$ cat src/rtl/lcd_show_window.sv
// rtl/lcd_show_window.sv - paints a ROM-backed rectangle onto an ST7789-style panel
//
// Sends CASET/RASET/RAMWR for the window (x0,y0)-(x0+width-1,y0+height-1), then
// streams width*height*BPP_BYTES pixel bytes read from ROM starting at rom_base.
//
// Ports:
//   sys_clk, sys_rst            clock, synchronous active-high reset
//   start, abort                job request (idle only) / cancel running job
//   x0, y0, width, height       window geometry, latched on an accepted start
//   rom_base                    first pixel byte address, latched on start
//   rom_addr, rom_q             ROM read port (rom_q valid ROM_LAT cycles later)
//   wr_valid, wr_data, wr_done  word handshake to the SPI writer, wr_data = {dc,byte}
//   busy, done, err             job status; err qualifies done and holds until next start
module lcd_show_window #(
    parameter int COORD_W   = 9,
    parameter int MAX_W     = 320,
    parameter int MAX_H     = 480,
    parameter int BPP_BYTES = 2,
    parameter int ADDR_W    = 19,
    parameter int ROM_LAT   = 2
) (
    input  logic               sys_clk,
    input  logic               sys_rst,
    input  logic               start,
    input  logic               abort,
    input  logic [COORD_W-1:0] x0,
    input  logic [COORD_W-1:0] y0,
    input  logic [COORD_W-1:0] width,
    input  logic [COORD_W-1:0] height,
    input  logic [ADDR_W-1:0]  rom_base,
    output logic [ADDR_W-1:0]  rom_addr,
    input  logic [7:0]         rom_q,
    output logic               wr_valid,
    output logic [8:0]         wr_data,
    input  logic               wr_done,
    output logic               busy,
    output logic               done,
    output logic               err
);

    localparam int PROD_W = 2 * COORD_W + 3;

    typedef enum logic [2:0] {
        S_IDLE,
        S_CMD,
        S_FETCH,
        S_PIXEL,
        S_DONE
    } state_t;

    state_t              state_q;
    logic [15:0]         x0_q, y0_q, x1_q, y1_q;
    logic [ADDR_W-1:0]   rom_base_q, total_q, byte_cnt_q, rom_addr_q;
    logic [3:0]          cmd_idx_q;
    logic [2:0]          wait_q;
    logic                wr_valid_q, busy_q, done_q, err_q;
    logic [8:0]          wr_data_q;

    logic [16:0]         x_end_d, y_end_d;
    logic [PROD_W-1:0]   prod_d;
    logic [ADDR_W-1:0]   total_d;
    logic                reject_d;
    logic [8:0]          cmd_word_d;

    always_comb begin
        x_end_d  = 17'(x0) + 17'(width);
        y_end_d  = 17'(y0) + 17'(height);
        reject_d = (width == '0) || (height == '0) ||
                   (x_end_d > 17'(MAX_W)) || (y_end_d > 17'(MAX_H));
        prod_d   = PROD_W'(width) * PROD_W'(height) * PROD_W'(BPP_BYTES);
        total_d  = ADDR_W'(prod_d);
        cmd_word_d = 9'h000;
        case (cmd_idx_q)
            4'd0:    cmd_word_d = 9'h02A;
            4'd1:    cmd_word_d = {1'b1, x0_q[15:8]};
            4'd2:    cmd_word_d = {1'b1, x0_q[7:0]};
            4'd3:    cmd_word_d = {1'b1, x1_q[15:8]};
            4'd4:    cmd_word_d = {1'b1, x1_q[7:0]};
            4'd5:    cmd_word_d = 9'h02B;
            4'd6:    cmd_word_d = {1'b1, y0_q[15:8]};
            4'd7:    cmd_word_d = {1'b1, y0_q[7:0]};
            4'd8:    cmd_word_d = {1'b1, y1_q[15:8]};
            4'd9:    cmd_word_d = {1'b1, y1_q[7:0]};
            4'd10:   cmd_word_d = 9'h02C;
            default: cmd_word_d = 9'h000;
        endcase
    end

    always_ff @(posedge sys_clk) begin
        if (sys_rst) begin
            state_q    <= S_IDLE;
            x0_q       <= '0;
            y0_q       <= '0;
            x1_q       <= '0;
            y1_q       <= '0;
            rom_base_q <= '0;
            total_q    <= '0;
            byte_cnt_q <= '0;
            rom_addr_q <= '0;
            cmd_idx_q  <= '0;
            wait_q     <= '0;
            wr_valid_q <= 1'b0;
            wr_data_q  <= '0;
            busy_q     <= 1'b0;
            done_q     <= 1'b0;
            err_q      <= 1'b0;
        end else begin
            done_q <= 1'b0;
            if (abort && (state_q == S_CMD || state_q == S_FETCH || state_q == S_PIXEL)) begin
                // Any word on the bus is abandoned; abort outranks a coincident wr_done.
                state_q    <= S_DONE;
                wr_valid_q <= 1'b0;
                busy_q     <= 1'b0;
                done_q     <= 1'b1;
                err_q      <= 1'b1;
            end else begin
                case (state_q)
                    S_IDLE: begin
                        if (start) begin
                            x0_q       <= 16'(x0);
                            y0_q       <= 16'(y0);
                            x1_q       <= 16'(x0) + 16'(width) - 16'd1;
                            y1_q       <= 16'(y0) + 16'(height) - 16'd1;
                            rom_base_q <= rom_base;
                            total_q    <= total_d;
                            byte_cnt_q <= '0;
                            err_q      <= reject_d;
                            if (reject_d) begin
                                state_q <= S_DONE;
                                done_q  <= 1'b1;
                            end else begin
                                state_q    <= S_CMD;
                                busy_q     <= 1'b1;
                                wr_valid_q <= 1'b1;
                                wr_data_q  <= 9'h02A;
                                cmd_idx_q  <= 4'd0;
                            end
                        end
                    end
                    S_CMD: begin
                        if (wr_valid_q && wr_done) begin
                            wr_valid_q <= 1'b0;
                            if (cmd_idx_q == 4'd10) begin
                                state_q    <= S_FETCH;
                                rom_addr_q <= rom_base_q;
                                wait_q     <= '0;
                            end else begin
                                cmd_idx_q <= cmd_idx_q + 4'd1;
                            end
                        end else if (!wr_valid_q) begin
                            // Gap cycle after an ack: present the next command word.
                            wr_valid_q <= 1'b1;
                            wr_data_q  <= cmd_word_d;
                        end
                    end
                    S_FETCH: begin
                        // rom_addr was set on entry, so rom_q is valid once wait_q reaches ROM_LAT.
                        if (wait_q == 3'(ROM_LAT)) begin
                            state_q    <= S_PIXEL;
                            wr_valid_q <= 1'b1;
                            wr_data_q  <= {1'b1, rom_q};
                        end else begin
                            wait_q <= wait_q + 3'd1;
                        end
                    end
                    S_PIXEL: begin
                        if (wr_done) begin
                            wr_valid_q <= 1'b0;
                            if (byte_cnt_q == total_q - ADDR_W'(1)) begin
                                state_q <= S_DONE;
                                busy_q  <= 1'b0;
                                done_q  <= 1'b1;
                            end else begin
                                state_q    <= S_FETCH;
                                byte_cnt_q <= byte_cnt_q + ADDR_W'(1);
                                rom_addr_q <= rom_base_q + byte_cnt_q + ADDR_W'(1);
                                wait_q     <= '0;
                            end
                        end
                    end
                    S_DONE: begin
                        state_q <= S_IDLE;
                    end
                    default: state_q <= S_IDLE;
                endcase
            end
        end
    end

    assign rom_addr = rom_addr_q;
    assign wr_valid = wr_valid_q;
    assign wr_data  = wr_data_q;
    assign busy     = busy_q;
    assign done     = done_q;
    assign err      = err_q;

endmodule

$ cat config.mk
export PLATFORM = asap7
export DESIGN_NAME = lcd_show_window
export DESIGN_NICKNAME = d
export VERILOG_FILES = /design/src/rtl/lcd_show_window.sv
export SDC_FILE = /design/constraint.sdc
export NUM_CORES = 1
export LEC_CHECK = 0
export ABC_AREA = 1
export BUFFER_PORTS_ARGS = -buffer_cell BUFx2_ASAP7_75t_R
export CAP_MARGIN = 40
export CORE_MARGIN = 1
export CORE_UTILIZATION = 40
export CORNER = TC
export CTS_CLUSTER_SIZE = 20
export DETAILED_ROUTE_END_ITERATION = 6
export MAX_ROUTING_LAYER = M5
export PLACE_DENSITY = 0.65
export SETUP_SLACK_MARGIN = 30.0
export SLEW_MARGIN = 25
export SYNTH_ARGS = -nofsm -noshare
export SYNTH_HDL_FRONTEND = slang
export SYNTH_SLANG_ARGS = --single-unit
$ cat constraint.sdc
# times in ps, capacitances in fF
create_clock -name sys_clk -period 990 [get_ports sys_clk]
set_input_delay 148.5 -clock sys_clk [delete_from_list [all_inputs] [get_ports sys_clk]]
set_output_delay 148.5 -clock sys_clk [all_outputs]
set_load 5 [all_outputs]
$ cat asap7_excerpts/config.mk
# From asap7/config.mk (excerpt)
# A value set with ?= is a default, which the design's own settings replace.
export DONT_USE_CELLS          = *x1p*_ASAP7* *xp*_ASAP7*
export DONT_USE_CELLS          += SDF* ICG*
export IO_PLACER_H             ?= M4
export IO_PLACER_V             ?= M5
export MIN_ROUTING_LAYER       ?= M2
export MIN_CLK_ROUTING_LAYER   ?= M4
export MAX_ROUTING_LAYER       ?= M7
$ cat asap7_excerpts/tech.lef
# From asap7/lef/asap7_tech_1x_201209.lef (excerpt)
LAYER M1
  TYPE ROUTING ;
  DIRECTION VERTICAL ;
  PITCH 0.036 ;
  WIDTH 0.018 ;
END M1
LAYER M2
  TYPE ROUTING ;
  DIRECTION HORIZONTAL ;
  WIDTH 0.018 ;
  PITCH 0.045 0.036 ;
END M2
LAYER M3
  TYPE ROUTING ;
  DIRECTION VERTICAL ;
  PITCH 0.036 ;
  WIDTH 0.018 ;
END M3
LAYER M4
  TYPE ROUTING ;
  DIRECTION HORIZONTAL ;
  PITCH 0.048 ;
  WIDTH 0.024 ;
END M4
LAYER M5
  TYPE ROUTING ;
  DIRECTION VERTICAL ;
  PITCH 0.048 ;
  WIDTH 0.024 ;
END M5
LAYER M6
  TYPE ROUTING ;
  DIRECTION HORIZONTAL ;
  PITCH 0.064 ;
  WIDTH 0.032 ;
END M6
LAYER M7
  TYPE ROUTING ;
  DIRECTION VERTICAL ;
  PITCH 0.064 ;
  WIDTH 0.032 ;
  TYPE ROUTING ;
  DIRECTION VERTICAL ;
END M7
# From asap7/lef/asap7sc7p5t_28_R_1x_220121a.lef (excerpt)
SITE asap7sc7p5t
  CLASS CORE ;
  SIZE 0.054 BY 0.270 ;
END asap7sc7p5t
$ cat asap7_excerpts/setRC.tcl
# From asap7/setRC.tcl (excerpt)
# kohm/um and fF/um, for estimates until the routed wires are extracted.
set_layer_rc -layer M2 -resistance 4.62311E-02 -capacitance 1.84542E-01
set_layer_rc -layer M3 -resistance 3.63251E-02 -capacitance 1.53955E-01
set_layer_rc -layer M4 -resistance 2.03083E-02 -capacitance 1.89434E-01
set_layer_rc -layer M5 -resistance 1.93005E-02 -capacitance 1.71593E-01
set_layer_rc -layer M6 -resistance 1.18619E-02 -capacitance 1.76146E-01
set_layer_rc -layer M7 -resistance 1.25311E-02 -capacitance 1.47030E-01
set_wire_rc -signal -resistance 3.23151E-02 -capacitance 1.73323E-01
set_wire_rc -clock -resistance 5.13971E-02 -capacitance 1.44549E-01
$ cat asap7_excerpts/cells.lib
/* Parts of the Liberty data used for synthesis and timing (excerpt, values as in the source). It
   holds, for a selection of cell families, the type with the most instances after synthesis of run
   1. It also covers part of the worst setup path after synthesis of run 1. Some of that path's arcs
   have their delay table, in full. Where several tables fit an arc's edges, the slowest sets its
   delay; tables that set no delay on this path are left out. Further tables are examples, with
   their first few index points only. Units and nominal conditions, the same in each file, are given
   once. Everything else is left out. */
/* asap7/lib/NLDM/asap7sc7p5t_AO_RVT_TT_nldm_211120.lib.gz */
library (asap7sc7p5t_AO_RVT_TT_nldm_211120) {
  delay_model : table_lookup;
  capacitive_load_unit (1,ff);
  leakage_power_unit : "1pW";
  time_unit : "1ps";
  voltage_unit : "1V";
  nom_temperature : 25;
  nom_voltage : 0.7;
  operating_conditions (PVT_0P7V_25C) {
    process : 1;
    temperature : 25;
    voltage : 0.7;
  }
  lu_table_template (delay_template_7x7_x1) {
    variable_1 : input_net_transition;
    variable_2 : total_output_net_capacitance;
  }
  cell (AO221x1_ASAP7_75t_R) {
    area : 0.1458;
    pin (Y) {
      direction : output;
      function : "(A1 * A2) + (B1 * B2) + (C)";
      max_capacitance : 46.08;
      timing () {
        related_pin : "B1";
        timing_sense : positive_unate;
        timing_type : combinational;
        when : "(A1 * !A2 * B2 * !C)";
        cell_fall (delay_template_7x7_x1) {
          index_1 ("5, 10, 20, 40, 80, 160, 320");
          index_2 ("0.72, 1.44, 2.88, 5.76, 11.52, 23.04, 46.08");
          values ( \
            "26.8855, 30.4785, 36.3988, 46.6858, 65.8025, 103.277, 177.973", \
            "28.1389, 31.7204, 37.649, 47.9072, 67.0472, 104.522, 179.218", \
            "30.8034, 34.3809, 40.309, 50.6063, 69.7396, 107.217, 181.914", \
            "36.5942, 40.2273, 46.1038, 56.44, 75.547, 113.018, 187.709", \
            "44.5394, 48.2305, 54.4412, 64.9621, 84.3403, 121.848, 196.551", \
            "55.5984, 59.5933, 65.8996, 76.4503, 95.9521, 133.813, 208.627", \
            "70.2186, 74.693, 81.4212, 92.3524, 111.792, 149.34, 224.652" \
          );
        }
      }
    }
    pin (A1) {
      direction : input;
      capacitance : 0.47191;
    }
    pin (A2) {
      direction : input;
      capacitance : 0.437606;
    }
    pin (B1) {
      direction : input;
      capacitance : 0.517836;
    }
    pin (B2) {
      direction : input;
      capacitance : 0.484954;
    }
    pin (C) {
      direction : input;
      capacitance : 0.481658;
    }
  }
}
/* asap7/lib/NLDM/asap7sc7p5t_INVBUF_RVT_TT_nldm_220122.lib.gz */
library (asap7sc7p5t_INVBUF_RVT_TT_nldm_211120) {
  cell (INVx1_ASAP7_75t_R) {
    area : 0.04374;
    leakage_power () {
      value : 51.1588;
    }
    pin (Y) {
      direction : output;
      function : "!A";
      max_capacitance : 46.08;
    }
    pin (A) {
      direction : input;
      capacitance : 0.619928;
    }
  }
}
/* asap7/lib/NLDM/asap7sc7p5t_SIMPLE_RVT_TT_nldm_211120.lib.gz */
library (asap7sc7p5t_SIMPLE_RVT_TT_nldm_211120) {
  lu_table_template (delay_template_7x7_x1) {
    variable_1 : input_net_transition;
    variable_2 : total_output_net_capacitance;
  }
  power_lut_template (power_template_7x7_x1) {
    variable_1 : input_transition_time;
    variable_2 : total_output_net_capacitance;
  }
  cell (AND2x2_ASAP7_75t_R) {
    area : 0.08748;
    leakage_power () {
      value : 149.786;
    }
    pin (Y) {
      direction : output;
      function : "(A * B)";
      max_capacitance : 92.16;
    }
    pin (A) {
      direction : input;
      capacitance : 0.483326;
    }
    pin (B) {
      direction : input;
      capacitance : 0.526322;
    }
  }
  cell (FAx1_ASAP7_75t_R) {
    area : 0.20412;
    pin (CON) {
      direction : output;
      function : "(!A * !B) + (!A * !CI) + (!B * !CI)";
      max_capacitance : 46.08;
    }
    pin (SN) {
      direction : output;
      function : "(A * B * !CI) + (A * !B * CI) + (!A * B * CI) + (!A * !B * !CI)";
      max_capacitance : 46.08;
      timing () {
        related_pin : "B";
        timing_sense : positive_unate;
        timing_type : combinational;
        when : "(A * !CI)";
        cell_rise (delay_template_7x7_x1) {
          index_1 ("5, 10, 20, 40, 80, 160, 320");
          index_2 ("0.72, 1.44, 2.88, 5.76, 11.52, 23.04, 46.08");
          values ( \
            "33.2159, 46.1518, 71.6866, 122.325, 222.77, 423.44, 824.973", \
            "34.6593, 47.6235, 73.225, 123.781, 224.32, 424.992, 826.602", \
            "37.8164, 50.7684, 76.449, 127.182, 227.749, 428.629, 830.021", \
            "43.6378, 56.883, 82.5032, 133.202, 233.908, 434.626, 836.301", \
            "52.8083, 67.8347, 95.5923, 146.396, 246.808, 448.616, 849.215", \
            "64.8629, 82.5368, 114.397, 170.716, 273.186, 473.198, 874.278", \
            "80.8923, 102.12, 139.996, 205.946, 321.252, 525.116, 924.528" \
          );
        }
      }
    }
    pin (A) {
      direction : input;
      capacitance : 1.82696;
    }
    pin (B) {
      direction : input;
      capacitance : 1.99671;
    }
    pin (CI) {
      direction : input;
      capacitance : 1.49446;
    }
  }
  cell (NAND2x1_ASAP7_75t_R) {
    area : 0.08748;
    leakage_power () {
      value : 91.2355;
    }
    pin (Y) {
      direction : output;
      function : "(!A) + (!B)";
      max_capacitance : 46.08;
    }
    pin (A) {
      direction : input;
      capacitance : 0.990183;
    }
    pin (B) {
      direction : input;
      capacitance : 0.990331;
    }
  }
  cell (NOR2x1_ASAP7_75t_R) {
    area : 0.08748;
    leakage_power () {
      value : 82.0628;
    }
    pin (Y) {
      direction : output;
      function : "(!A * !B)";
      max_capacitance : 46.08;
      internal_power () {
        related_pin : "B";
        rise_power (power_template_7x7_x1) {
          index_1 ("5, 10");
          index_2 ("0.72, 1.44");
          values ( \
            "0.228081, 0.232551", \
            "0.22085, 0.227728" \
          );
        }
      }
    }
    pin (A) {
      direction : input;
      capacitance : 1.00136;
    }
    pin (B) {
      direction : input;
      capacitance : 1.01718;
    }
  }
}
# Yosys cells after proc, flatten, opt, wreduce, memory -nomap -nowiden
# Index checks and enable logic that the tools add are counted.
[op_classes] n_addsub=12 mul=1 order_cmp=2 eq_ne=32 muxes=54 n_bitwise=1 n_reduce_logical=31
[ops] op="$mux 19" count=7
[ops] op="$pmux 9 s11" count=1
[ops] op="$pmux 19 s2" count=2
[ops] op="$mux 9" count=5
[ops] op="$add 9x9->10" count=4
[ops] op="$mux 3" count=13
[ops] op="$add 19x1->19 const B" count=2
[ops] op="$pmux 9 s3" count=1
[ops] op="$reduce_and 5->1" count=5
[ops] op="$sub 10x1->11 const B" count=2
[ops] op="$gt 10x9->1 const B" count=2
[ops] op="$add 19x19->19" count=1
[ops] op="$eq 19x19->1" count=1
[ops] op="$sub 19x1->19 const B" count=1
[ops] op="$logic_not 9->1" count=2
[ops] op="$mul 9x9->18" count=1
[ops] op="$eq 4x3->1 const B" count=4
[ops] op="$mux 4" count=4
[ops] op="$ne 2x2->1 const B" count=8
[ops] op="$mux 1" count=15
[ops] op="$reduce_and 7->1" count=2
[ops] op="$eq 4x4->1 const B" count=3
[ops] op="$pmux 3 s4" count=1
[ops] op="$reduce_and 6->1" count=2
[ops] op="25 further kinds" count=44
[totals] reg_bits=148 in_bits=68 word_cells=150

# Logic depth before layout (Yosys ltp)
# Gate-level depths: netlist of run 1.
[logic_depth] ltp_word=8 depth_mapped=19 ltp_nobuf=18

# Worst setup path after synthesis of run 1
# No wires, ideal clock.
[synth_timing] path_kind="input -> register" from="in height[2]" to="reg total_q[16]" setup_ps=18.0 arrival_time_ps=673.5 setup_slack_ps=298.6 stages=18 path_buffers=1 cell_sequence="BUFx2 > AND2x2 > FAx1 > INVx1 > FAx1 > XNOR2x2 > XOR2x2 > FAx1 > INVx1 > FAx1 > INVx1 > AO221x1 > OA21x2 > AO221x1 > AO21x1 > AO21x1 > XOR2x2 > OA21x2"
[synth_between] elab_chain_len=1
[synth_rtl] item="from (decl)" line="29" rtl="input logic [COORD_W-1:0] height,"
[synth_rtl] item="$mul 9x9->18" line="70" rtl="prod_d = PROD_W'(width) * PROD_W'(height) * PROD_W'(BPP_BYTES);"
[synth_rtl] item="to (signal assigned)" line="125" rtl="total_q <= total_d;"
[synth_rtl] item="to (decl)" line="53" rtl="logic [ADDR_W-1:0] rom_base_q, total_q, byte_cnt_q, rom_addr_q;"
# No other way between the ends.
# A chain may end at the register's enable or synchronous reset.

# Final worst setup path of run 1
[layout_timing] from="in width[1]" to="reg wr_data_q[1], in the netlist wr_data[1]"
[layout_between] elab_chain_len=6 elab_cells_between_ends=8 classes_between="add/sub (1); order compare (1); eq/ne (1); reduce/logical (5)"
[layout_rtl] item="from (decl)" line="28" rtl="input logic [COORD_W-1:0] width,"
[layout_rtl] item="$add 9x9->10 or $logic_not 9->1 (tied branches)" line="66, 68"
[layout_rtl] item="$gt 10x9->1 or $logic_or 1x1->1 (tied branches)" line="69, 68"
[layout_rtl] item="$logic_or 1x1->1 (*)" line="68" rtl="reject_d = (width == '0) || (height == '0) ||"
[layout_rtl] item="$logic_or 1x1->1 (*)" line="69" rtl="(x_end_d > 17'(MAX_W)) || (y_end_d > 17'(MAX_H));"
[layout_rtl] item="$ne 2x2->1 (no source line) (*)"
[layout_rtl] item="$reduce_and 7->1 (no source line) (*)"
[layout_rtl] item="to (signal assigned)" line="153" rtl="wr_data_q <= cmd_word_d;"
[layout_rtl] item="to (signal assigned)" line="161" rtl="wr_data_q <= {1'b1, rom_q};"
[layout_rtl] item="to (decl)" line="57" rtl="logic [8:0] wr_data_q;"
# Every way passes the cells marked *; elsewhere a longest branch is shown, timed or not.

# Cells and area after synthesis of run 1, for the excerpt's cell types
[synth_cells_by_type] lib_cell="INVx1" count=281 total_area_um2=12.291
[synth_cells_by_type] lib_cell="NOR2x1" count=159 total_area_um2=13.909
[synth_cells_by_type] lib_cell="AND2x2" count=143 total_area_um2=12.510
[synth_cells_by_type] lib_cell="NAND2x1" count=139 total_area_um2=12.160
[synth_cells_by_type] lib_cell="FAx1" count=58 total_area_um2=11.839
[synth_cells_by_type] lib_cell="AO221x1" count=7 total_area_um2=1.021
[synth_cells_by_type] lib_cell="other types (34)" count=856 total_area_um2=121.976
[synth_cells_by_type] lib_cell="all cells" count=1643 total_area_um2=185.705

# Slew, load and delay along the worst setup path after synthesis of run 1
# No wires, ideal clock.
[synth_launch] path_kind="input -> register" input_arrival_ps=148.5
[synth_arcs] lib_cell="BUFx2" pins="A -> Y" edge_in_out="rise -> rise" in_slew_ps=0.0 fanout=10 load_cap_fF=6.07 cell_delay_ps=25.3 out_arrival_ps=173.8
[synth_arcs] lib_cell="AND2x2" pins="B -> Y" edge_in_out="rise -> rise" in_slew_ps=30.2 fanout=1 load_cap_fF=2.00 cell_delay_ps=28.1 out_arrival_ps=201.9
[synth_arcs] lib_cell="FAx1" pins="B -> SN" edge_in_out="rise -> fall" in_slew_ps=14.6 fanout=1 load_cap_fF=0.62 cell_delay_ps=37.6 out_arrival_ps=239.6
[synth_arcs] lib_cell="INVx1" pins="A -> Y" edge_in_out="fall -> rise" in_slew_ps=24.1 fanout=1 load_cap_fF=2.00 cell_delay_ps=18.8 out_arrival_ps=258.4
[synth_arcs] lib_cell="FAx1" pins="B -> SN" edge_in_out="rise -> rise" in_slew_ps=23.2 fanout=2 load_cap_fF=1.93 cell_delay_ps=60.5 out_arrival_ps=318.9
[synth_arcs] lib_cell="XNOR2x2" pins="A -> Y" edge_in_out="rise -> fall" in_slew_ps=66.2 fanout=2 load_cap_fF=1.94 cell_delay_ps=48.7 out_arrival_ps=367.6
[synth_arcs] lib_cell="XOR2x2" pins="A -> Y" edge_in_out="fall -> fall" in_slew_ps=14.2 fanout=1 load_cap_fF=1.83 cell_delay_ps=29.9 out_arrival_ps=397.5
[synth_arcs] lib_cell="FAx1" pins="A -> CON" edge_in_out="fall -> rise" in_slew_ps=13.6 fanout=1 load_cap_fF=0.62 cell_delay_ps=21.3 out_arrival_ps=418.8
[synth_arcs] lib_cell="INVx1" pins="A -> Y" edge_in_out="rise -> fall" in_slew_ps=35.6 fanout=3 load_cap_fF=2.60 cell_delay_ps=22.0 out_arrival_ps=440.7
[synth_arcs] lib_cell="FAx1" pins="CI -> CON" edge_in_out="fall -> rise" in_slew_ps=25.1 fanout=2 load_cap_fF=1.59 cell_delay_ps=31.9 out_arrival_ps=472.6
[synth_arcs] lib_cell="INVx1" pins="A -> Y" edge_in_out="rise -> fall" in_slew_ps=49.8 fanout=1 load_cap_fF=0.52 cell_delay_ps=12.9 out_arrival_ps=485.5
[synth_arcs] lib_cell="AO221x1" pins="B1 -> Y" edge_in_out="fall -> fall" in_slew_ps=14.4 fanout=1 load_cap_fF=0.57 cell_delay_ps=28.5 out_arrival_ps=514.0
[synth_arcs] lib_cell="OA21x2" pins="B -> Y" edge_in_out="fall -> fall" in_slew_ps=11.3 fanout=2 load_cap_fF=1.40 cell_delay_ps=19.1 out_arrival_ps=533.1
[synth_arcs] lib_cell="AO221x1" pins="B2 -> Y" edge_in_out="fall -> fall" in_slew_ps=11.3 fanout=2 load_cap_fF=1.47 cell_delay_ps=32.8 out_arrival_ps=565.9
[synth_arcs] lib_cell="AO21x1" pins="A1 -> Y" edge_in_out="fall -> fall" in_slew_ps=17.3 fanout=2 load_cap_fF=1.38 cell_delay_ps=26.3 out_arrival_ps=592.3
[synth_arcs] lib_cell="AO21x1" pins="A1 -> Y" edge_in_out="fall -> fall" in_slew_ps=14.2 fanout=2 load_cap_fF=1.91 cell_delay_ps=27.3 out_arrival_ps=619.6
[synth_arcs] lib_cell="XOR2x2" pins="A -> Y" edge_in_out="fall -> rise" in_slew_ps=17.5 fanout=1 load_cap_fF=0.55 cell_delay_ps=33.9 out_arrival_ps=653.5
[synth_arcs] lib_cell="OA21x2" pins="A1 -> Y" edge_in_out="rise -> rise" in_slew_ps=9.0 fanout=1 load_cap_fF=0.56 cell_delay_ps=20.0 out_arrival_ps=673.5
[synth_path_end] arrival_time_ps=673.5 required_time_ps=972.0 setup_slack_ps=298.6

==> results.toml, run 1 <==
[yosys]
synth_area_leaders = "DFFHQNx1 (22%), XOR2x2 (8.1%), NOR2x1 (7.5%), AND2x2 (6.7%), INVx1 (6.6%)"
synth_area_um2 = 186
avgSynthCellArea_um2 = 0.113
synth.largest_area_cell = "DFFHQNx1"
syn_nets = 1769
synth_flop_cell = "DFFHQNx1"
synth-seq-cells = 138
yosysUniqueCellTypes = 40
yosys_warnings = 1
yosysSeqAreaShare = 0.217
synth_top_cell_area_share = 0.217
async_flop_share = 0
postSynthCellCount = 1643

[sta]
final.setup_skew_ps = 8.42
tightest_slew_ps = 183
setup_viol = 0
finalSetupTns_ps = 0
period_share = 0.688
slew_viol_final = 0
slew_headroom = 0.429
hold_viol = 0
fmax_mhz = 1470
rsz0062_at_grt = "no"
finalCriticalPeriod_ps = 681

[route]
m4_length_um = 271
antenna_left = 0
wl_m2_um = 1620
drc = 0
wl_um = 3740
dr_wl_m3_um = 1800
wire_per_inst_um = 2.01
routed-via-count = 12863
drt_iter0_markers = 298
viasPerCell = 6.90
detail_route.first_pass.iterations = 4

[cts]
cts_sinks = 138
path_clk_slew_ps = 14
cts_inserted_buffers = 17
htreeDepth = 4
max-clock-path-buffers = 2
cts_tree = "built"
root_buffer = "BUFx8"
ctsHoldBuffers = 0
cts_setup_buffers = 0
clk_latency_ps = 81
cts-resized-gates = 0

[grt]
track_usage = 0.108
grt_max_degree = 62
grt_pass1_wl_um = 6070
grt_pass1_vias = 12188
grt-ovfl-total = 0

[job]
drv_cap = 0

[pwr]
powerDensity_nw_per_um2 = 5590
p_leak_uw = 0.168
peakVddDrop_mv = 3.27

[finish]
layout_commonest_cell = "INVx1"
layout-drive-gt1-share = 0.318
fin_util = 0.441
nets = 1818
antenna_cells = 0
final_cell_mix = "INVx1 (279), NOR2x1 (159), AND2x2 (143)"
area_growth_pct = 8.86
stdcell_area_um2 = 202

[outcome]
status = "finished, final reports clean"

[placed_design]
gp_congestion = 0.628
dpl-instance-area_um2 = 193
place_hpwl_um = 2980
port_buffers = 99

[floorplan]
die_h_um = 23.5
rows = 79
start_util = 0.405
ios = 100
die-area_um2 = 554
core_um2 = 458
die_w_um = 23.5

[setup_path]
required_ps = 1048
cp_max_fo = 16
start_kind = "primary input"
path_class = "primary input to register"
worstPathArrival_ps = 739
setup.worst_path.end_class = "register"

[worst_hold_path]
hold_class = "register to register"
==> metal layers <==
layer,track usage,vias up,share of wire
M4,0.0168,55,0.072
M2,0.208,7127,0.43
M7,-,-,0
M3,0.165,491,0.48
M1,-,5190,-
M5,0.0126,0,0.013
M6,-,0,0
==> report_power, final <==
part	leakage [uW]	internal, uW	switching, uW
Combinational	0.125	268	333
Clock	0.0123	153	90.7
Sequential	0.0309	246	39.6
==> worst paths after layout <==
check,start,to,slack (ps),depth (start not counted)
setup / recovery,width[1],wr_data[1]$_SDFFE_PP0P_,309,19
hold / removal,rom_addr[18]$_SDFFE_PP0P_,rom_addr[18]$_SDFFE_PP0P_,53,1
setup reg to reg,total_q[1]$_SDFFE_PP0P_,byte_cnt_q[8]$_SDFFE_PP0P_,362,15
hold reg to reg,rom_addr[18]$_SDFFE_PP0P_,rom_addr[18]$_SDFFE_PP0P_,53,1
==> worst max-delay path: stages <==
cell and delay, ps:
BUFx2 32, NOR2x1 28, NOR2x1 28, AND2x2 29, NOR2x1 14, FAx1 23, FAx1 37, AO21x1 33
OA211x2 31, FAx1 25, MAJx2 36, OR3x1 29, AO21x1 22, OR3x1 45, NAND2x1 37, NAND2x1 59
INVx1 45, NAND2x1 16, AOI21x1 14
==> layout make-up <==
type | count | area [um2]
timing repair buffer | 108 | 8.47
clock buffer | 20 | 6.62
sequential | 138 | 40.2
clock inverter | 12 | 2.62
fill | 2327 | 256
inverter | 283 | 12.5
tap | 158 | 4.61
multi-input combinational | 1144 | 127
==> state kept, by name (all words and copies together), names as in the netlist <==
| register | count |
|---|---|
| busy | 1 |
| byte_cnt_q | 19 |
| cmd_idx_q | 4 |
| done | 1 |
| err | 1 |
| rom_addr | 19 |
| rom_base_q | 19 |
| state_q | 3 |
| total_q | 18 |
| wait_q | 3 |
| wr_data | 9 |
| wr_valid | 1 |
| x0_q | 9 |
| x1_q | 11 |
| y0_q | 9 |
| y1_q | 11 |
==> Yosys cell counts (40+ instances only) <==
library cell  number
AOI21x1           86
XOR2x2            94
AO21x1           109
AND3x1            40
FAx1              58
OA21x2            92
NAND2x1          139
NOR2x1           159
INVx1            281
OAI21x1           53
DFFHQNx1         138
AND2x2           143
BUFx2             71
==> metrics by stage <==
step | worst slack, ps | hold WS, ps | std cells | power [uW]
2_1_floorplan | 299 | 51.1 | 1643 | 832
3_3_place_gp | 251 | 53.2 | 1829 | 889
3_5_place_dp | 233 | 53.4 | 1831 | 895
4_1_cts | 315 | 53.4 | 1863 | 1140
5_1_grt | 283 | 54.3 | 1863 | 1170
6_report | 309 | 53.0 | 1863 | 1130
==> cell families (layout without fill, tap and decap cells) <==
kind of cell	after synthesis	in the layout	share of synthesized area
xor gates and xnor gates	119	119	0.103
DFF	138	138	0.217
adders and majority gates	60	60	0.0652
and+or+nand+nor	560	560	0.281
AOI/OAI and AO/OA	405	405	0.236
buffers and inverters	361	423	0.0986
(Power assumes the default switching activity.)
==> run 2: changes to the inputs <==
==> constraint.sdc (replaced) <==
# times in ps, capacitances in fF
create_clock -name sys_clk -period 680 [get_ports sys_clk]
set_input_delay 102 -clock sys_clk [delete_from_list [all_inputs] [get_ports sys_clk]]
set_output_delay 102 -clock sys_clk [all_outputs]
set_load 5 [all_outputs]
==> run 2 against run 1 <==
Net effect: sequential power is 45% higher; flip-flop and latch count did not move; register-to-register slack lost 290 ps; total power rose by 45%; final area increased by 1.1%; non-clock buffer count is 26 higher; clock skew shrank 0.37 ps; core utilization grew 0.50 points; critical endpoint is now byte_cnt_q[13]$_SDFFE_PP0P_; highest routed layer unchanged.
==> results.toml, run 2 (synthesis gave the netlist of run 1 again) <==
[cts]
path_clk_slew_ps = 14
cts_sinks = 138
cts_setup_buffers = 0
max-clock-path-buffers = 2
cts_inserted_buffers = 17
cts_tree = "built"
cts-resized-gates = 0
root_buffer = "BUFx8"
htreeDepth = 4
ctsHoldBuffers = 0
clk_latency_ps = 80

[setup_path]
r2r_setup_slack_ps = 68
setup.worst_path.end_class = "register"
r2r_start = "total_q[1]$_SDFFE_PP0P_"
startpoint = "total_q[1]$_SDFFE_PP0P_"
worstPathArrival_ps = 675
cp_max_fo = 20
regToRegEndpoint = "byte_cnt_q[13]$_SDFFE_PP0P_"
r2r_cells = 15
required_ps = 742
start_kind = "register"
crit_path_end = "byte_cnt_q[13]$_SDFFE_PP0P_"
path_class = "register to register"

[grt]
grt_max_degree = 63
grt_pass1_vias = 12064
grt_pass1_wl_um = 6020
track_usage = 0.107
grt-ovfl-total = 0

[outcome]
status = "finished, final reports clean"

[job]
drv_cap = 0

[sta]
rsz0062_at_grt = "no"
finalCriticalPeriod_ps = 612
final.setup_skew_ps = 8.05
hold_viol = 0
fmax_mhz = 1630
slew_viol_final = 0
slew_headroom = 0.344
postLayoutSetupSlackWorst_ps = 67.6
tightest_slew_ps = 210
period_share = 0.901
setup_viol = 0
finalSetupTns_ps = 0

[route]
routed-via-count = 12873
viasPerCell = 6.81
wire_per_inst_um = 1.98
drc = 0
wl_um = 3740
antenna_left = 0
detail_route.first_pass.iterations = 4
drt_iter0_markers = 303

[floorplan]
die_h_um = 23.5
rows = 79
start_util = 0.405
die_w_um = 23.5
ios = 100
die-area_um2 = 554
core_um2 = 458

[worst_hold_path]
hold_class = "primary input to register"

[finish]
final_cell_mix = "INVx1 (279), NOR2x1 (159), AND2x2 (143)"
fin_util = 0.446
layout-drive-gt1-share = 0.329
num-fill-cells = 2321
area_growth_pct = 10.1
antenna_cells = 0
layout_commonest_cell = "INVx1"
nets = 1844

[pwr]
p_leak_uw = 0.171
peakVddDrop_mv = 3.95
clkPwrFrac = 0.203
p_seq_frac = 0.254
power_uw = 1640
p_sw_uw = 678
powerDensity_nw_per_um2 = 8010
combPwrFrac = 0.543
p_int_uw = 959
swShare = 0.414

[placed_design]
gp_congestion = 0.642
port_buffers = 99
place_hpwl_um = 3040
post-place-ws_ps = -2.91
## run 2: cell count changes in the layout (fill, tap and decap cells not counted)
cell | before | now
INVx5 | 3 | 2
INVx3 | 2 | 1
INVx8 | 0 | 2
BUFx6f | 0 | 5
INVx6 | 2 | 3
CKINVDCx6p67 | 3 | 4
BUFx3 | 7 | 28
BUFx24 | 3 | 1
## run 2: layout make-up
cell class                 instances  area [um2]  share of cell area
timing repair buffer             134        11.0              0.0540
inverter                         283        12.5              0.0609
clock inverter                    14        3.21              0.0157
tap                              158        4.61              0.0225
clock buffer                      18        5.74              0.0281
sequential                       138        40.2               0.197
multi-input combinational       1144         127               0.622
## run 2: metrics by stage
step | cell area, um2 | std cells | hold WS (ps)
detailed placement | 195 | 1857 | 53.4
global route | 204 | 1889 | 45.1
floorplan | 186 | 1643 | 51.1
CTS | 204 | 1889 | 45.9
finish | 204 | 1889 | 50.0
global placement | 195 | 1855 | 53.1
## run 2: worst min path at each step
stage	from	end	slack [ps]	depth (start not counted)
3_3_place_gp	x1_q[2]$_SDFFE_PP0P_	x1_q[2]$_SDFFE_PP0P_	53	1
6_report	rom_base[1]	rom_base_q[1]$_SDFFE_PP0P_	50	2
4_1_cts	y0[0]	y0_q[0]$_SDFFE_PP0P_	46	2
3_5_place_dp	x1_q[2]$_SDFFE_PP0P_	x1_q[2]$_SDFFE_PP0P_	53	1
5_1_grt	y0[3]	y0_q[3]$_SDFFE_PP0P_	45	2
2_1_floorplan	x0_q[8]$_SDFFE_PP0P_	x0_q[8]$_SDFFE_PP0P_	51	1
## run 2: routing by layer
metal	GRT usage	up-vias	wire, um
M1	-	5241	-
M3	0.164	542	1790
M5	0.0142	0	56
M6	-	0	0
M2	0.204	7029	1640
M4	0.0175	61	256
M7	-	-	0
## run 2: critical path, cell delays in order (launching register included)
cell and delay [ps]:
DFFHQNx1 75, NAND2x2 34, NOR3x2 23, NAND3x2 31
NOR3x2 30, NAND3x1 33, NOR2x1 30, NAND3x1 24
NAND3x1 14, NAND3x1 23, NOR3x1 27, AOI21x1 50
INVx2 71, NOR2x2 78, NAND2x1 21, AOI21x1 15
## run 2: power by group through the flow
stage	clock network, uW	logic (uW)	registers (uW)
floorplan	0	800	412
global placement	0	883	423
detailed placement	0	891	424
CTS	335	892	417
global route	344	931	420
finish	333	889	416
==> run 3: changes to the inputs <==
--- a/config.mk
+++ b/config.mk
@@ -8,7 +8,7 @@
 export ABC_AREA = 1
 export BUFFER_PORTS_ARGS = -buffer_cell BUFx2_ASAP7_75t_R
 export CAP_MARGIN = 40
-export CORE_MARGIN = 1
+export CORE_MARGIN = 2
 export CORE_UTILIZATION = 40
 export CORNER = TC
 export CTS_CLUSTER_SIZE = 20
==> run 3 against run 2 <==
Net effect: clock skew grew 0.12 ps; clock-buffer cell count down 1; die area up 18%; hold slack worse by 1.4 ps; fmax about the same; global-route usage down 1.4 points; total power is 0.28% lower; sequential power hardly changed; via count up 1.5%; final area barely moved; critical path type unchanged; largest cell class unchanged; largest power group unchanged.
==> results.toml, run 3 (synthesis gave the netlist of run 1 again) <==
[setup_path]
r2r_cells = 15
crit_family = "simple AND/OR/NAND/NOR gates"
regToRegEndpoint = "byte_cnt_q[14]$_SDFFE_PP0P_"
worstPathArrival_ps = 673
cp_max_fo = 20
start_kind = "register"
r2r_setup_slack_ps = 67
worst_path_largest_cell_delay_ps = 80
slowest_stage = "NOR2x2"
required_ps = 741
crit_chain = "NAND2x2 -> NOR3x2 -> NAND3x2 -> NOR3x2 -> NAND3x1 -> NOR2x1 -> NAND3x1 -> NAND3x1 -> NAND3x1 -> NOR3x1 -> AOI21x1 -> INVx2 -> NOR2x2 -> NAND2x1 -> AOI21x1"
path_class = "register to register"
critPathBufInv = 1
startpoint = "total_q[1]$_SDFFE_PP0P_"
crit_top_cell = "NAND3x1"
setup.worst_path.end_class = "register"
r2r_start = "total_q[1]$_SDFFE_PP0P_"

[worst_hold_path]
hold_end = "y0_q[4]$_SDFFE_PP0P_"
hold_depth = 2
worstHoldStart = "y0[4]"
hold_class = "primary input to register"

[cts]
max-clock-path-buffers = 2
root_buffer = "BUFx8"
ctsHoldBuffers = 0
clk_latency_ps = 82
htreeDepth = 4
cts_inserted_buffers = 17
path_clk_slew_ps = 18
cts_sinks = 138
cts_tree = "built"
cts_setup_buffers = 0
cts-resized-gates = 0

[floorplan]
core_um2 = 458
ios = 100
rows = 79
start_util = 0.405
die_w_um = 25.5
die-area_um2 = 653
die_h_um = 25.5

[finish]
final_cell_mix = "INVx1 (279), NOR2x1 (159), AND2x2 (143)"
antenna_cells = 0
num-fill-cells = 2337
nets = 1845
layout_commonest_cell = "INVx1"
final-seq-area_um2 = 40.2
layout-drive-gt1-share = 0.329
area_growth_pct = 10.1
layoutNonFillerInstCount = 1890
multiInputGateArea_um2 = 127

[sta]
slew_viol_final = 0
rsz0062_at_grt = "no"
finalSetupTns_ps = 0
period_share = 0.901
finalCriticalPeriod_ps = 613
slew_headroom = 0.435
tightest_slew_ps = 181
final.setup_skew_ps = 8.17
setup_viol = 0
fmax_mhz = 1630
hold_viol = 0

[grt]
grt_pass1_wl_um = 6170
grt_pass1_vias = 12198
grt_max_degree = 62
grt-ovfl-total = 0
track_usage = 0.0935

[placed_design]
dp.cells = 1858
gp_congestion = 0.631
place_hpwl_um = 3150
port_buffers = 99

[pwr]
peakVddDrop_mv = 4.91
p_leak_uw = 0.170
powerDensity_nw_per_um2 = 7980

[route]
wire_per_inst_um = 2.04
drt_iter0_markers = 230
drc = 0
antenna_left = 0
detail_route.first_pass.iterations = 4
wl_um = 3850
viasPerCell = 6.91
routed-via-count = 13062

[job]
drv_cap = 0

[outcome]
status = "finished, final reports clean"
[run 3: worst max-delay path by stage]
stage,to,slack (ps),cells after the start
after floorplan,total_q[16]$_SDFFE_PP0P_,35,18
final,byte_cnt_q[14]$_SDFFE_PP0P_,67,15
after detailed placement,total_q[16]$_SDFFE_PP0P_,-6,17
after CTS,byte_cnt_q[10]$_SDFFE_PP0P_,62,15
after global placement,total_q[16]$_SDFFE_PP0P_,4,18
after global routing,total_q[18]$_SDFFE_PP0P_,37,18
[run 3: routing by layer]
layer / routed length [um] / share of wire / vias up / global-route usage
M1: - / - / 5242 / -
M2: 1630 / 0.42 / 7184 / 0.175
M3: 1830 / 0.47 / 572 / 0.140
M4: 320 / 0.083 / 64 / 0.0201
M5: 78 / 0.020 / 0 / 0.0139
M6: 0 / 0 / 0 / -
M7: 0 / 0 / - / -
[run 3: power breakdown]
part | total (uW) | switching [uW] | internal (uW)
clock network | 329 | 143 | 185
registers | 416 | 57.5 | 358
logic | 888 | 485 | 403
[run 3: per-stage QoR]
step	hold slack (ps)	util	instance area (um2)	power (uW)	worst slack [ps]
6_report	48.6	0.446	204	1630	67.5
5_1_grt	45.2	0.446	204	1700	37.4
4_1_cts	45.6	0.446	204	1640	62.4
3_5_place_dp	53.3	0.426	195	1320	-5.62
3_3_place_gp	53.0	0.425	195	1310	3.85
2_1_floorplan	51.1	-	186	1210	35.1
[run 3: worst register-to-register path, delay by kind of cell (launching register included)]
kind                   cells  stage delay [ps]
and+or+nand+nor           12              380
buffers and inverters      1               72
AOI/OAI and AO/OA          2               66
DFF                        1               75
[run 3: layout make-up]
type | count | share of cell area
clock inverters | 15 | 0.0185
repair buffers | 135 | 0.0535
clock buffers | 17 | 0.0260
multi-input cells | 1144 | 0.622
flip-flops and latches | 138 | 0.197
well taps | 158 | 0.0225
inverters | 283 | 0.0609
